### src/rtl/sd_pkg.sv
`default_nettype none
// ============================================================================
// Module      : sd_pkg
// Description : Shared types, byte constants, error bit positions and the
//               CRC7 helper for the SD-over-SPI command sequencer.
// Revision    : 1.0 - initial release
// ============================================================================
package sd_pkg;

    typedef enum logic [2:0] {
        ST_IDLE  = 3'd0,
        ST_CMD   = 3'd1,
        ST_R1    = 3'd2,
        ST_EXTRA = 3'd3,
        ST_TOKEN = 3'd4,
        ST_DATA  = 3'd5,
        ST_CRC   = 3'd6,
        ST_FIN   = 3'd7
    } sd_state_e;

    localparam logic [7:0]  START_TOKEN = 8'hFE;
    localparam logic [7:0]  IDLE_BYTE   = 8'hFF;
    localparam logic [1:0]  CMD_PREFIX  = 2'b01;

    localparam int ERR_R1_TIMEOUT    = 0;
    localparam int ERR_TOKEN_TIMEOUT = 1;
    localparam int ERR_CRC           = 2;

    localparam logic [6:0]  CRC7_POLY   = 7'h09;
    localparam logic [15:0] CRC16_POLY  = 16'h1021;

    // Advances the CRC7 by one command byte, MSB first.
    function automatic logic [6:0] crc7_byte(input logic [6:0] crc, input logic [7:0] din);
        logic [6:0] c;
        logic       fb;
        c = crc;
        for (int i = 7; i >= 0; i--) begin
            fb = c[6] ^ din[i];
            c  = {c[5:0], 1'b0};
            if (fb) begin
                c = c ^ CRC7_POLY;
            end
        end
        return c;
    endfunction

endpackage
`default_nettype wire

### src/rtl/sd_crc16.sv
`default_nettype none
// ============================================================================
// Module      : sd_crc16
// Description : Byte-wide parallel CRC16-CCITT (init 0) with clear and enable.
// Revision    : 1.0 - initial release
// ============================================================================
module sd_crc16
    import sd_pkg::*;
(
    input  logic        clk,
    input  logic        reset,
    input  logic        clr,
    input  logic        en,
    input  logic [7:0]  din,
    output logic [15:0] crc
);

    logic [15:0] crc_q, crc_d;
    logic        fb;

    always_comb begin
        crc_d = crc_q;
        fb    = 1'b0;
        if (clr) begin
            crc_d = '0;
        end else if (en) begin
            for (int i = 7; i >= 0; i--) begin
                fb    = crc_d[15] ^ din[i];
                crc_d = {crc_d[14:0], 1'b0};
                if (fb) begin
                    crc_d = crc_d ^ CRC16_POLY;
                end
            end
        end
    end

    always_ff @(posedge clk) begin
        if (reset) begin
            crc_q <= '0;
        end else begin
            crc_q <= crc_d;
        end
    end

    assign crc = crc_q;

endmodule
`default_nettype wire

### src/rtl/sd_cmd_seq.sv
`default_nettype none
// ============================================================================
// Module      : sd_cmd_seq
// Description : SD-over-SPI command sequencer: frame + CRC7, R1 poll, trailing
//               response bytes, data token wait and block read with backpressure.
//               Define SD_DATA_CRC_EN to check the block CRC16.
// Revision    : 1.0 - initial release
// ============================================================================
module sd_cmd_seq
    import sd_pkg::*;
#(
    parameter logic [15:0] NCR_MAX   = 16'd8,
    parameter logic [15:0] TOKEN_MAX = 16'd50000,
    parameter logic [15:0] BLOCK_LEN = 16'd512
) (
    input  logic        clk,
    input  logic        reset,
    input  logic        start,
    input  logic [5:0]  cmd_index,
    input  logic [31:0] cmd_arg,
    input  logic [2:0]  resp_extra,
    input  logic        read_block,
    output logic        xfer_req,
    output logic [7:0]  xfer_tx,
    input  logic        xfer_done,
    input  logic [7:0]  xfer_rx,
    output logic [7:0]  data_out,
    output logic        data_valid,
    input  logic        data_ready,
    output logic        busy,
    output logic        done,
    output logic [7:0]  r1,
    output logic [31:0] resp,
    output logic [2:0]  err
);

    sd_state_e   state_q, state_d;
    logic [5:0]  idx_q, idx_d;
    logic [31:0] arg_q, arg_d;
    logic [2:0]  extra_q, extra_d;
    logic        rdblk_q, rdblk_d;
    logic [15:0] cnt_q, cnt_d;
    logic [6:0]  crc7_q, crc7_d;
    logic [7:0]  r1_q, r1_d;
    logic [31:0] resp_q, resp_d;
    logic [2:0]  err_q, err_d;
    logic [7:0]  data_q, data_d;
    logic        data_valid_q, data_valid_d;

    logic [15:0] cnt_inc;
    logic        xfer_fire;
    logic        data_fire;
    logic        crc_bad;
    logic [7:0]  cmd_byte;

    // A data byte must be drained before the next exchange is requested.
    assign xfer_req  = (state_q == ST_CMD) || (state_q == ST_R1) || (state_q == ST_EXTRA) ||
                       (state_q == ST_TOKEN) || (state_q == ST_CRC) ||
                       ((state_q == ST_DATA) && !data_valid_q);
    assign xfer_fire = xfer_req && xfer_done;
    assign data_fire = data_valid_q && data_ready;
    assign cnt_inc   = cnt_q + 16'd1;

    always_comb begin
        case (cnt_q[2:0])
            3'd0:    cmd_byte = {CMD_PREFIX, idx_q};
            3'd1:    cmd_byte = arg_q[31:24];
            3'd2:    cmd_byte = arg_q[23:16];
            3'd3:    cmd_byte = arg_q[15:8];
            3'd4:    cmd_byte = arg_q[7:0];
            3'd5:    cmd_byte = {crc7_q, 1'b1};
            default: cmd_byte = IDLE_BYTE;
        endcase
    end

    assign xfer_tx = (state_q == ST_CMD) ? cmd_byte : IDLE_BYTE;

`ifdef SD_DATA_CRC_EN
    logic [15:0] crc16;
    logic [7:0]  crc_hi_q, crc_hi_d;

    sd_crc16 u_crc16 (
        .clk   (clk),
        .reset (reset),
        .clr   (state_q == ST_IDLE),
        .en    (data_fire),
        .din   (data_q),
        .crc   (crc16)
    );

    assign crc_hi_d = ((state_q == ST_CRC) && xfer_fire && (cnt_q == 16'd0)) ? xfer_rx : crc_hi_q;
    assign crc_bad  = ({crc_hi_q, xfer_rx} != crc16);

    always_ff @(posedge clk) begin
        if (reset) begin
            crc_hi_q <= '0;
        end else begin
            crc_hi_q <= crc_hi_d;
        end
    end
`else
    assign crc_bad = 1'b0;
`endif

    always_comb begin
        state_d      = state_q;
        idx_d        = idx_q;
        arg_d        = arg_q;
        extra_d      = extra_q;
        rdblk_d      = rdblk_q;
        cnt_d        = cnt_q;
        crc7_d       = crc7_q;
        r1_d         = r1_q;
        resp_d       = resp_q;
        err_d        = err_q;
        data_d       = data_q;
        data_valid_d = data_valid_q;

        case (state_q)
            ST_IDLE: begin
                if (start) begin
                    idx_d   = cmd_index;
                    arg_d   = cmd_arg;
                    extra_d = (resp_extra > 3'd4) ? 3'd4 : resp_extra;
                    rdblk_d = read_block;
                    err_d   = '0;
                    resp_d  = '0;
                    cnt_d   = '0;
                    crc7_d  = '0;
                    state_d = ST_CMD;
                end
            end
            ST_CMD: begin
                if (xfer_fire) begin
                    if (cnt_q == 16'd5) begin
                        cnt_d   = '0;
                        state_d = ST_R1;
                    end else begin
                        crc7_d = crc7_byte(crc7_q, cmd_byte);
                        cnt_d  = cnt_inc;
                    end
                end
            end
            ST_R1: begin
                if (xfer_fire) begin
                    if (!xfer_rx[7]) begin
                        r1_d  = xfer_rx;
                        cnt_d = '0;
                        if (extra_q != 3'd0) begin
                            state_d = ST_EXTRA;
                        end else if (rdblk_q && (xfer_rx == 8'h00)) begin
                            state_d = ST_TOKEN;
                        end else begin
                            state_d = ST_FIN;
                        end
                    end else if (cnt_inc == NCR_MAX) begin
                        err_d[ERR_R1_TIMEOUT] = 1'b1;
                        state_d               = ST_FIN;
                    end else begin
                        cnt_d = cnt_inc;
                    end
                end
            end
            ST_EXTRA: begin
                if (xfer_fire) begin
                    resp_d = {resp_q[23:0], xfer_rx};
                    if (cnt_inc == {13'd0, extra_q}) begin
                        cnt_d   = '0;
                        state_d = (rdblk_q && (r1_q == 8'h00)) ? ST_TOKEN : ST_FIN;
                    end else begin
                        cnt_d = cnt_inc;
                    end
                end
            end
            ST_TOKEN: begin
                if (xfer_fire) begin
                    if (xfer_rx == START_TOKEN) begin
                        cnt_d   = '0;
                        state_d = ST_DATA;
                    end else if ((xfer_rx != IDLE_BYTE) || (cnt_inc == TOKEN_MAX)) begin
                        err_d[ERR_TOKEN_TIMEOUT] = 1'b1;
                        state_d                  = ST_FIN;
                    end else begin
                        cnt_d = cnt_inc;
                    end
                end
            end
            ST_DATA: begin
                if (xfer_fire) begin
                    data_d       = xfer_rx;
                    data_valid_d = 1'b1;
                    cnt_d        = cnt_inc;
                end
                if (data_fire) begin
                    data_valid_d = 1'b0;
                    if (cnt_q == BLOCK_LEN) begin
                        cnt_d   = '0;
                        state_d = ST_CRC;
                    end
                end
            end
            ST_CRC: begin
                if (xfer_fire) begin
                    if (cnt_q == 16'd1) begin
                        if (crc_bad) begin
                            err_d[ERR_CRC] = 1'b1;
                        end
                        cnt_d   = '0;
                        state_d = ST_FIN;
                    end else begin
                        cnt_d = cnt_inc;
                    end
                end
            end
            ST_FIN: begin
                state_d = ST_IDLE;
            end
            default: begin
                state_d = ST_IDLE;
            end
        endcase
    end

    always_ff @(posedge clk) begin
        if (reset) begin
            state_q      <= ST_IDLE;
            idx_q        <= '0;
            arg_q        <= '0;
            extra_q      <= '0;
            rdblk_q      <= 1'b0;
            cnt_q        <= '0;
            crc7_q       <= '0;
            r1_q         <= 8'hFF;
            resp_q       <= '0;
            err_q        <= '0;
            data_q       <= '0;
            data_valid_q <= 1'b0;
        end else begin
            state_q      <= state_d;
            idx_q        <= idx_d;
            arg_q        <= arg_d;
            extra_q      <= extra_d;
            rdblk_q      <= rdblk_d;
            cnt_q        <= cnt_d;
            crc7_q       <= crc7_d;
            r1_q         <= r1_d;
            resp_q       <= resp_d;
            err_q        <= err_d;
            data_q       <= data_d;
            data_valid_q <= data_valid_d;
        end
    end

    assign busy       = (state_q != ST_IDLE) && (state_q != ST_FIN);
    assign done       = (state_q == ST_FIN);
    assign r1         = r1_q;
    assign resp       = resp_q;
    assign err        = err_q;
    assign data_out   = data_q;
    assign data_valid = data_valid_q;

endmodule
`default_nettype wire
### config.mk
export PLATFORM = ihp-sg13g2
export DESIGN_NAME = sd_cmd_seq
export DESIGN_NICKNAME = d
export VERILOG_FILES = /design/src/rtl/sd_pkg.sv /design/src/rtl/sd_crc16.sv /design/src/rtl/sd_cmd_seq.sv
export SDC_FILE = /design/constraint.sdc
export NUM_CORES = 1
export LEC_CHECK = 0
export BUFFER_PORTS_ARGS = -buffer_cell sg13g2_buf_2
export CAP_MARGIN = 5
export CORE_MARGIN = 20
export CORE_UTILIZATION = 57
export DETAILED_ROUTE_END_ITERATION = 8
export PLACE_DENSITY = 0.86
export REMOVE_ABC_BUFFERS = 1
export SLEW_MARGIN = 0
export SYNTH_ARGS = -nofsm -noshare
export SYNTH_HDL_FRONTEND = slang
export SYNTH_SLANG_ARGS = --single-unit
export TNS_END_PERCENT = 20
### constraint.sdc
create_clock -name clk -period 2.15 [get_ports clk]
set_input_delay 0.215 -clock clk [delete_from_list [all_inputs] [get_ports clk]]
set_output_delay 0.215 -clock clk [all_outputs]
set_load 0.005 [all_outputs]
---- Word-level counts from Yosys, hierarchy flattened ----
Index checks and enable logic that the tools add are counted.
storage, ports and cells
  bits in registers ....................... 119
  bits in latches ......................... 0
  RAM bits ................................ 0
  memory bits (read-only) ................. 0
  input bits .............................. 55
  output and inout port bits .............. 63
  logic and storage cells ................. 194
  memories ................................ 0
operators by class
  add/subtract/negate cells ............... 1
  $mul .................................... 0
  divide/modulo/power cells ............... 0
  order comparisons ....................... 1
  eq/ne operators ......................... 41
  shift operators ......................... 0
  multiplexer cells ....................... 86
  bitwise operators ....................... 17
  reductions and logical operators ........ 35
operators with widths
  cell                                                                     number
  16-bit two-way mux                                                       16
  7-bit two-way mux                                                        24
  16-bit case mux with 7 select lines                                      1
  32-bit two-way mux                                                       2
  32-bit case mux with 2 select lines                                      1
  3-bit two-way mux                                                        17
  8-bit case mux with 6 select lines                                       1
  4-bit two-way mux                                                        8
  3-bit case mux with 8 select lines                                       1
  2-bit inequality test, second input constant                             10
  3-bit == test, second input constant                                     6
  16-bit by 1-bit adder with 16-bit output, second input constant          1
  16-bit by 1-bit == test with 1-bit output, second input constant         1
  16-bit by 10-bit == test with 1-bit output, second input constant        1
  16-bit == test, second input constant                                    1
  16-bit by 3-bit == test with 1-bit output                                1
  16-bit by 3-bit == test with 1-bit output, second input constant         1
  16-bit by 4-bit == test with 1-bit output, second input constant         1
  8-bit zero test                                                          2
  2-bit NOT                                                                8
  7-bit case mux with 2 select lines                                       1
  13-bit AND reduction                                                     1
  3-bit by 2-bit == test with 1-bit output, second input constant          4
  2-bit by 1-bit inequality test with 1-bit output, second input constant  6
  25 further kinds                                                         65

---- Logic depth before layout (Yosys ltp) ----
Gate-level depths: netlist of the first run.
  word-level depth ........................ 44
  depth in mapped cells ................... 12
  mapped depth without buffers ............ 8

---- Worst setup path before layout of the first run ----
OpenSTA, ideal clock, no wires.
  path kind ............................... flip-flop to flip-flop
  start point ............................. register cnt_q[3]
  end point ............................... register cnt_q[13]
  setup time .............................. 0.123 ns
  arrival ................................. 1.648 ns
  data required time ...................... 2.027 ns
  path slack .............................. 0.379 ns
  cell stages (with the launch flop) ...... 13
  path buffers ............................ 4
  period minus slack after synthesis ...... 1.771 ns
  cell sequence ........................... dfrbpq_1 > buf_8 > nand4_1 > buf_8 > nor3_2 > mux2_2 > a221oi_1 > and2_1 > buf_4 > a21oi_1 > buf_8 > o21ai_1 > o21ai_1
between the ends
  word-level cells in the longest chain between the ends .. 5
  elaborated cells between the ends (all ways) .. 27
  those cells by class .................... 1 x add/sub; 8 x eq/ne; 16 x mux; 2 x reduce/logical
RTL lines
  element                                                                            RTL line           source
  start, declared                                                                    sd_cmd_seq.sv:42   logic [15:0] cnt_q, cnt_d;
  start signal, assigned                                                             sd_cmd_seq.sv:244  cnt_q <= cnt_d;
  16-bit by 1-bit adder with 16-bit output                                           sd_cmd_seq.sv:62   assign cnt_inc = cnt_q + 16'd1;
  16-bit by 3-bit == test with 1-bit output (tied with other cells)                  sd_cmd_seq.sv:167  if (cnt_inc == {13'd0, extra_q}) begin
  16-bit two-way mux (tied with other cells)                                         sd_cmd_seq.sv:167
  16-bit two-way mux (tied with other cells)                                         sd_cmd_seq.sv:165  if (xfer_fire) begin
  16-bit case mux with 7 select lines / 9-bit AND reduction (equally long branches)  n/a
Parallel ways exist; a longest one is shown, timed or not. The select of a mux whose other input is x is not followed.
A chain may end at the register's enable or synchronous reset.

---- Final worst setup path of the first run ----
  start point ............................. register cnt_q[2]
  end point ............................... output port xfer_tx[3]
between the ends
  word-level cells in the longest chain between the ends .. 3
  elaborated cells between the ends (all ways) .. 8
  those cells by class .................... 5 x eq/ne; 2 x mux; 1 x reduce/logical
RTL lines
  element                                 RTL line          source
  3-bit == test (tied with other cells)   sd_cmd_seq.sv:65  case (cnt_q[2:0])
  8-bit case mux with 6 select lines (*)  sd_cmd_seq.sv:65
  8-bit two-way mux (*)                   sd_cmd_seq.sv:76  assign xfer_tx = (state_q == ST_CMD) ? cmd_byte : IDLE_BYTE;
  end, declared                           sd_cmd_seq.sv:24  output logic [7:0] xfer_tx,
Every way passes the cells marked *; elsewhere a longest branch is shown, timed or not.

==> flow_summary.yaml, run 1 <==
synth:
  synth.distinct_cells: 41
  synth-seq-cells: 119
  muxShareOfSynthArea_pct: 2.03
  syn_area_per_cell_um2: 15.4
  seq_area_frac_synth_pct: 49.1
  dominantRegCellSynth: "dfrbpq_1"
  synth_comb_area_leader: "simple AND/OR/NAND/NOR gates"
  synth_xor_xnor_area_share_pct: 2.44
  ys.warnings.count: 1
  synth-simple-area-share_pct: 25.3
  syn-instance-count: 772
  synth_compound_area_share_pct: 15.0
  post_synth_instance_area_um2: 11900
power_and_ir_drop:
  pwr-share-seq_pct: 41.4
  internal_power_w: 0.00609
  powerDensity_nw_per_um2: 532
  leakage_nw: 398
  power_frac_clock_pct: 38.2
  peakVddDrop_v: 0.0168
  switching_share_pct: 25.0
  pwr-share-comb_pct: 20.4
  p_sw_w: 0.00203
  power_w: 0.00813
global_routing:
  grt_pass1_vias: 6319
  grt.total_usage_pct: 10.6
  grt_max_degree: 17
  antenna_found_initial: 0
  grt_overflow: 0
  grt_pass1_wl_um: 41600
cells_and_area:
  nets: 1123
  final_common_cell: "nand2_1"
  drive_above_1_share_pct: 17.0
  final_cell_mix: "nand2_1, buf_2, dfrbpq_1, tiehi, a21oi_1"
  antenna_cells: 0
  area_delta_synth_final_pct: 28.5
  stdcell_count: 1075
clock_network:
  htreeDepth: 5
  numCtsBuffers: 49
  clockBufferDepth: 3
  worstSkewPairLatency_ns: 0.36
  cts_hold_buf: 0
  cts_tree: "built"
  cts_sinks: 119
  cts_root_buffer: "buf_8"
  clk_pin_slew_ns: 0.02
timing:
  drv_fanout: 1
  relSlewSlack_pct: 86.5
  tightest_slew_ns: 0.339
  finalSetupViolCount: 0
  finalWorstPathRequiredPeriod_ns: 1.97
  max_freq_ghz: 0.507
  final.period_utilization_pct: 91.8
  hold_viol_final: 0
  drv_slew: 0
  finClkSkew_ns: 0.00795
  rsz0062_at_grt: "false"
setup_path:
  arrival_ns: 1.76
  r2r_start: "cnt_q[3]$_SDFFE_PP0P_"
  cp.required_ns: 1.93
  crit_path_start: "cnt_q[2]$_SDFFE_PP0P_"
  cp_max_fo: 8
  reg2reg_slack_ns: 0.20
  critPathKind: "flop to output pin"
  startpoint_type: "flop"
  end_kind: "output pin"
outcome:
  violations: "fanout limit"
  status: "finished with violations"
drt:
  vias: 6352
  wl_metal2_um: 13300
  drt-wirelength-per-cell_um: 24.8
  remaining_drc_errors: 0
  drt_iter0_drc: 427
  routed_via_density: 5.91
  drtPass1Iterations: 5
  routed_wl_um: 26600
  wl_metal4_um: 1380
  routed-wl-metal3_um: 11900
  ant_nets: 0
worst_hold_path:
  min_path_type: "input pin to flop"
  min-delay-start: "cmd_arg[23]"
placement:
  port_buffers: 116
  gp_congestion: 0.523
  dp_cells: 1016
  dp.final_hpwl_um: 19500
floorplan:
  die_y_um: 184
  core_area_um2: 20100
  taps: 0
  die_x_um: 184
  fp-row-count: 37
  io-pin-count: 118
  initial_core_util_pct: 59.0
  die_area_um2: 34000
run:
  maxCapViolCount: 0
-- worst paths after layout --
kind | to | cells past startpoint
worst max-delay path | xfer_tx[3] | 9
worst min-delay path | arg_q[23]$_SDFFE_PP0P_ | 3
worst max register to register | cnt_q[5]$_SDFFE_PP0P_ | 10
worst min register to register | resp[29]$_SDFFE_PP0P_ | 2
-- cell families (layout without fill, tap and decap cells) --
| group | after synthesis | after routing |
|---|---|---|
| DFF | 119 | 119 |
| other | 2 | 120 |
| xor gates and xnor gates | 20 | 20 |
| muxes | 12 | 12 |
| buffers and inverters | 79 | 264 |
| and+or+nand+nor | 356 | 356 |
| AOI/OAI and AO/OA | 184 | 184 |
-- metrics by stage --
stage                     TNS (ns)  cell area, um2  hold slack (ns)  util (%)  setup slack, ns
after floorplan             -0.795           12100            0.268         -           -0.109
after global placement           0           13700            0.277      68.0            0.336
after CTS                        0           15300          0.00186      75.7           0.0603
final                            0           15300           0.0252      75.8            0.176
after global routing             0           15300          0.00866      75.8           0.0390
after detailed placement         0           13700            0.287      68.0            0.290
-- layout make-up --
type,count,area [um2]
tie,120,871
clock inverter,9,49.0
fill,925,4880
timing repair buffer,188,1590
sequential,119,5830
multi-input combinational,572,5320
clock buffer,49,1500
inverter,18,98.0
-- sequential cells by signal, indices dropped and copies added (netlist names) --
register and flops:
arg_q 32, resp 32, cnt_q 16, data_out 8
r1 8, crc7_q 7, idx_q 6, extra_q 3
state_q 3, err 2, data_valid 1, rdblk_q 1
-- power groups by stage --
stage | sequential, W | combinational, W | clock, W
floorplan | 0.00339 | 0.000997 | 0
finish | 0.00337 | 0.00166 | 0.00310
global route | 0.00338 | 0.00183 | 0.00322
detailed placement | 0.00338 | 0.00160 | 0
CTS | 0.00336 | 0.00163 | 0.00312
global placement | 0.00338 | 0.00156 | 0
-- synth_stat cells (2+ instances only) --
| cell type | n | area [um2] |
|---|---|---|
| buf_4 | 2 | 29.0 |
| a221oi_1 | 9 | 131 |
| a21o_1 | 8 | 102 |
| or2_1 | 15 | 136 |
| mux2_2 | 2 | 39.9 |
| inv_1 | 18 | 98.0 |
| buf_1 | 45 | 327 |
| mux2_1 | 9 | 163 |
| a21oi_1 | 107 | 971 |
| nor3_2 | 2 | 32.7 |
| xnor2_1 | 14 | 203 |
| nand2b_1 | 13 | 118 |
| and2_1 | 12 | 109 |
| and3_1 | 4 | 50.8 |
| nand3_1 | 47 | 426 |
| a22oi_1 | 18 | 195 |
| nor3_1 | 15 | 136 |
| nor2_1 | 34 | 247 |
| buf_8 | 9 | 212 |
| dfrbpq_1 | 119 | 5830 |
| o21ai_1 | 42 | 381 |
| nor2b_1 | 11 | 99.8 |
| nor4_1 | 7 | 76.2 |
| buf_2 | 5 | 45.4 |
| or3_2 | 2 | 29.0 |
| or3_1 | 3 | 38.1 |
| nand3b_1 | 5 | 63.5 |
| xor2_1 | 6 | 87.1 |
| nand4_1 | 10 | 109 |
| nand2_1 | 168 | 1220 |
-- what timing repair did --
action / 4_1_cts / 5_1_grt
setup buffers: 0 / 1
gates resized for setup: 0 / 1
endpoints found under the setup margin: 0 / 4
-- critical path: stages (launching register included) --
cell and delay (ns):
dfrbpq_1 0.18, buf_1 0.14, buf_2 0.16, nor2_1 0.16, buf_1 0.23, a221oi_1 0.12, a21o_1 0.14, o21ai_1 0.08
or2_1 0.12, buf_2 0.08
-- metal layers --
| layer | track usage (%) | up-vias | part of all wire, % |
|---|---|---|---|
| Metal1 | - | 3217 | - |
| Metal5 | 0 | - | 0 |
| Metal2 | 27.3 | 2898 | 50 |
| Metal4 | 0.321 | 0 | 5.2 |
| Metal3 | 16.1 | 237 | 45 |
(Power assumes the default switching activity.)
==> run 2: changes to the inputs <==
--- a/config.mk
+++ b/config.mk
@@ -10,6 +10,7 @@
 export CORE_MARGIN = 20
 export CORE_UTILIZATION = 57
 export DETAILED_ROUTE_END_ITERATION = 8
+export GPL_TIMING_DRIVEN = 0
 export PLACE_DENSITY = 0.86
 export REMOVE_ABC_BUFFERS = 1
 export SLEW_MARGIN = 0
==> flow_summary.yaml, run 2 (synthesis results as in run 1) <==
floorplan:
  die_y_um: 184
  initial_core_util_pct: 59.0
  die_x_um: 184
  die_area_um2: 34000
  fp-row-count: 37
  io-pin-count: 118
  taps: 0
  core_area_um2: 20100
power_and_ir_drop:
  peakVddDrop_v: 0.0187
  power_frac_clock_pct: 37.6
  pwr-share-seq_pct: 40.8
  p_sw_w: 0.00205
  pwr-share-comb_pct: 21.6
  internal_power_w: 0.00614
  leakage_nw: 400
  power_w: 0.00819
  powerDensity_nw_per_um2: 530
  switching_share_pct: 25.0
outcome:
  violations: "fanout limit"
  status: "finished with violations"
timing:
  final.period_utilization_pct: 91.3
  tns_ns: 0
  hold_viol_final: 0
  finalSetupViolCount: 0
  relSlewSlack_pct: 85.1
  final.setup.worst_slack_ns: 0.186
  max_freq_ghz: 0.509
  finalWorstPathRequiredPeriod_ns: 1.96
  finClkSkew_ns: 0.0158
  drv_slew: 0
  drv_fanout: 1
  tightest_slew_ns: 0.374
  rsz0062_at_grt: "false"
setup_path:
  r2r_cells: 12
  critPathKind: "flop to flop"
  r2r_start: "state_q[2]$_SDFFE_PP0P_"
  arrival_ns: 2.19
  cp.required_ns: 2.38
  cp_max_fo: 8
  reg2reg_to: "resp[20]$_SDFFE_PP0P_"
  startpoint_type: "flop"
  reg2reg_slack_ns: 0.19
  end_kind: "flop"
clock_network:
  worstSkewPairLatency_ns: 0.37
  htreeDepth: 5
  numCtsBuffers: 49
  clk_pin_slew_ns: 0.02
  cts_tree: "built"
  cts_root_buffer: "buf_8"
  clockBufferDepth: 3
  cts_sinks: 119
placement:
  pre_cts_ws_ns: -0.745
  gp_congestion: 0.522
  port_buffers: 116
  dp.final_hpwl_um: 19700
drt:
  drt_iter0_drc: 537
  vias: 6380
  remaining_drc_errors: 0
  drtPass1Iterations: 4
  routed_wl_um: 26700
  ant_nets: 0
  routed_via_density: 5.85
  drt-wirelength-per-cell_um: 24.5
run:
  maxCapViolCount: 0
cells_and_area:
  final_cell_mix: "nand2_1, buf_2, tiehi, dfrbpq_1, a21oi_1"
  nets: 1139
  antenna_cells: 0
  final_util_pct: 76.8
  drive_above_1_share_pct: 17.7
  fillers: 855
  seq_area_um2: 5830
  area_delta_synth_final_pct: 30.2
  final_common_cell: "nand2_1"
  multi_input_area_um2: 5350
global_routing:
  antenna_found_initial: 0
  grt_pass1_vias: 6317
  grt_max_degree: 17
  grt_overflow: 0
  grt_pass1_wl_um: 41400
  grt.total_usage_pct: 10.6
worst_hold_path:
  min-delay-start: "cmd_arg[25]"
  min_to: "arg_q[25]$_SDFFE_PP0P_"
  hold_depth: 3
  min_path_type: "input pin to flop"
-- run 2: cell count changes in the layout (fill, tap and decap cells not counted), moves of 2 or more --
| cell | before | now |
|---|---|---|
| buf_1 | 66 | 76 |
| dlygate4sd3_1 | 0 | 2 |
| buf_8 | 33 | 35 |
| dfrbpq_1 | 119 | 117 |
| buf_2 | 121 | 123 |
| dfrbpq_2 | 0 | 2 |
-- run 2: worst max-delay path, stage by stage, from the launching register on --
cell and delay [ns]:
dfrbpq_1 0.17, buf_1 0.15, inv_1 0.08, buf_1 0.15
and3_1 0.12, buf_1 0.11, buf_1 0.18, a21oi_1 0.10
buf_1 0.17, buf_1 0.20, buf_1 0.21, nand2_1 0.09
a21oi_1 0.10
-- run 2: power by group through the flow --
stage               sequential [W]  combinational [W]  clock, W
global route               0.00336            0.00194   0.00320
CTS                        0.00335            0.00168   0.00309
global placement           0.00343            0.00140         0
finish                     0.00334            0.00177   0.00308
detailed placement         0.00336            0.00166         0
floorplan                  0.00339           0.000997         0
-- run 2: what timing repair did --
item	CTS	global route
pin swaps	2	4
setup endpoints to repair	19	18
hold buffers	0	2
gates resized for setup	8	12
endpoints found under the hold margin	0	2
setup buffers	4	6
-- run 2: how the worst max path moves through the flow --
stage	start	end	slack [ns]	cells after the start
2_1_floorplan	cnt_q[2]$_SDFFE_PP0P_	cnt_q[13]$_SDFFE_PP0P_	-0.11	8
3_3_place_gp	cnt_q[2]$_SDFFE_PP0P_	cnt_q[5]$_SDFFE_PP0P_	-0.80	8
3_5_place_dp	cnt_q[0]$_SDFFE_PP0P_	cnt_q[6]$_SDFFE_PP0P_	-0.74	13
4_1_cts	cnt_q[0]$_SDFFE_PP0P_	cnt_q[4]$_SDFFE_PP0P_	0.02	13
5_1_grt	state_q[2]$_SDFFE_PP0P_	resp[20]$_SDFFE_PP0P_	0.003	12
6_report	state_q[2]$_SDFFE_PP0P_	resp[20]$_SDFFE_PP0P_	0.19	12
-- run 2: cell type report --
type | count | share of cell area (%)
inverters | 18 | 0.634
flip-flops and latches | 119 | 37.7
repair buffers | 204 | 11.4
clock inverters | 9 | 0.317
tie cells | 120 | 5.63
clock buffers | 49 | 9.73
multi-input cells | 572 | 34.6
-- run 2: metrics by stage --
step                      hold slack [ns]  instances  area [um2]
after floorplan                     0.268        829       12100
after global placement              0.281        945       13200
after detailed placement            0.286       1023       13700
after CTS                         0.00288       1083       15300
after global routing             0.000146       1091       15500
final                              0.0207       1091       15500
-- run 2: layer usage --
layer | routed length, um | up-vias | global-route usage, %
Metal1 | - | 3246 | -
Metal2 | 13500 | 2868 | 27.0
Metal3 | 11900 | 262 | 16.2
Metal4 | 1350 | 4 | 0.347
Metal5 | 16 | - | 0
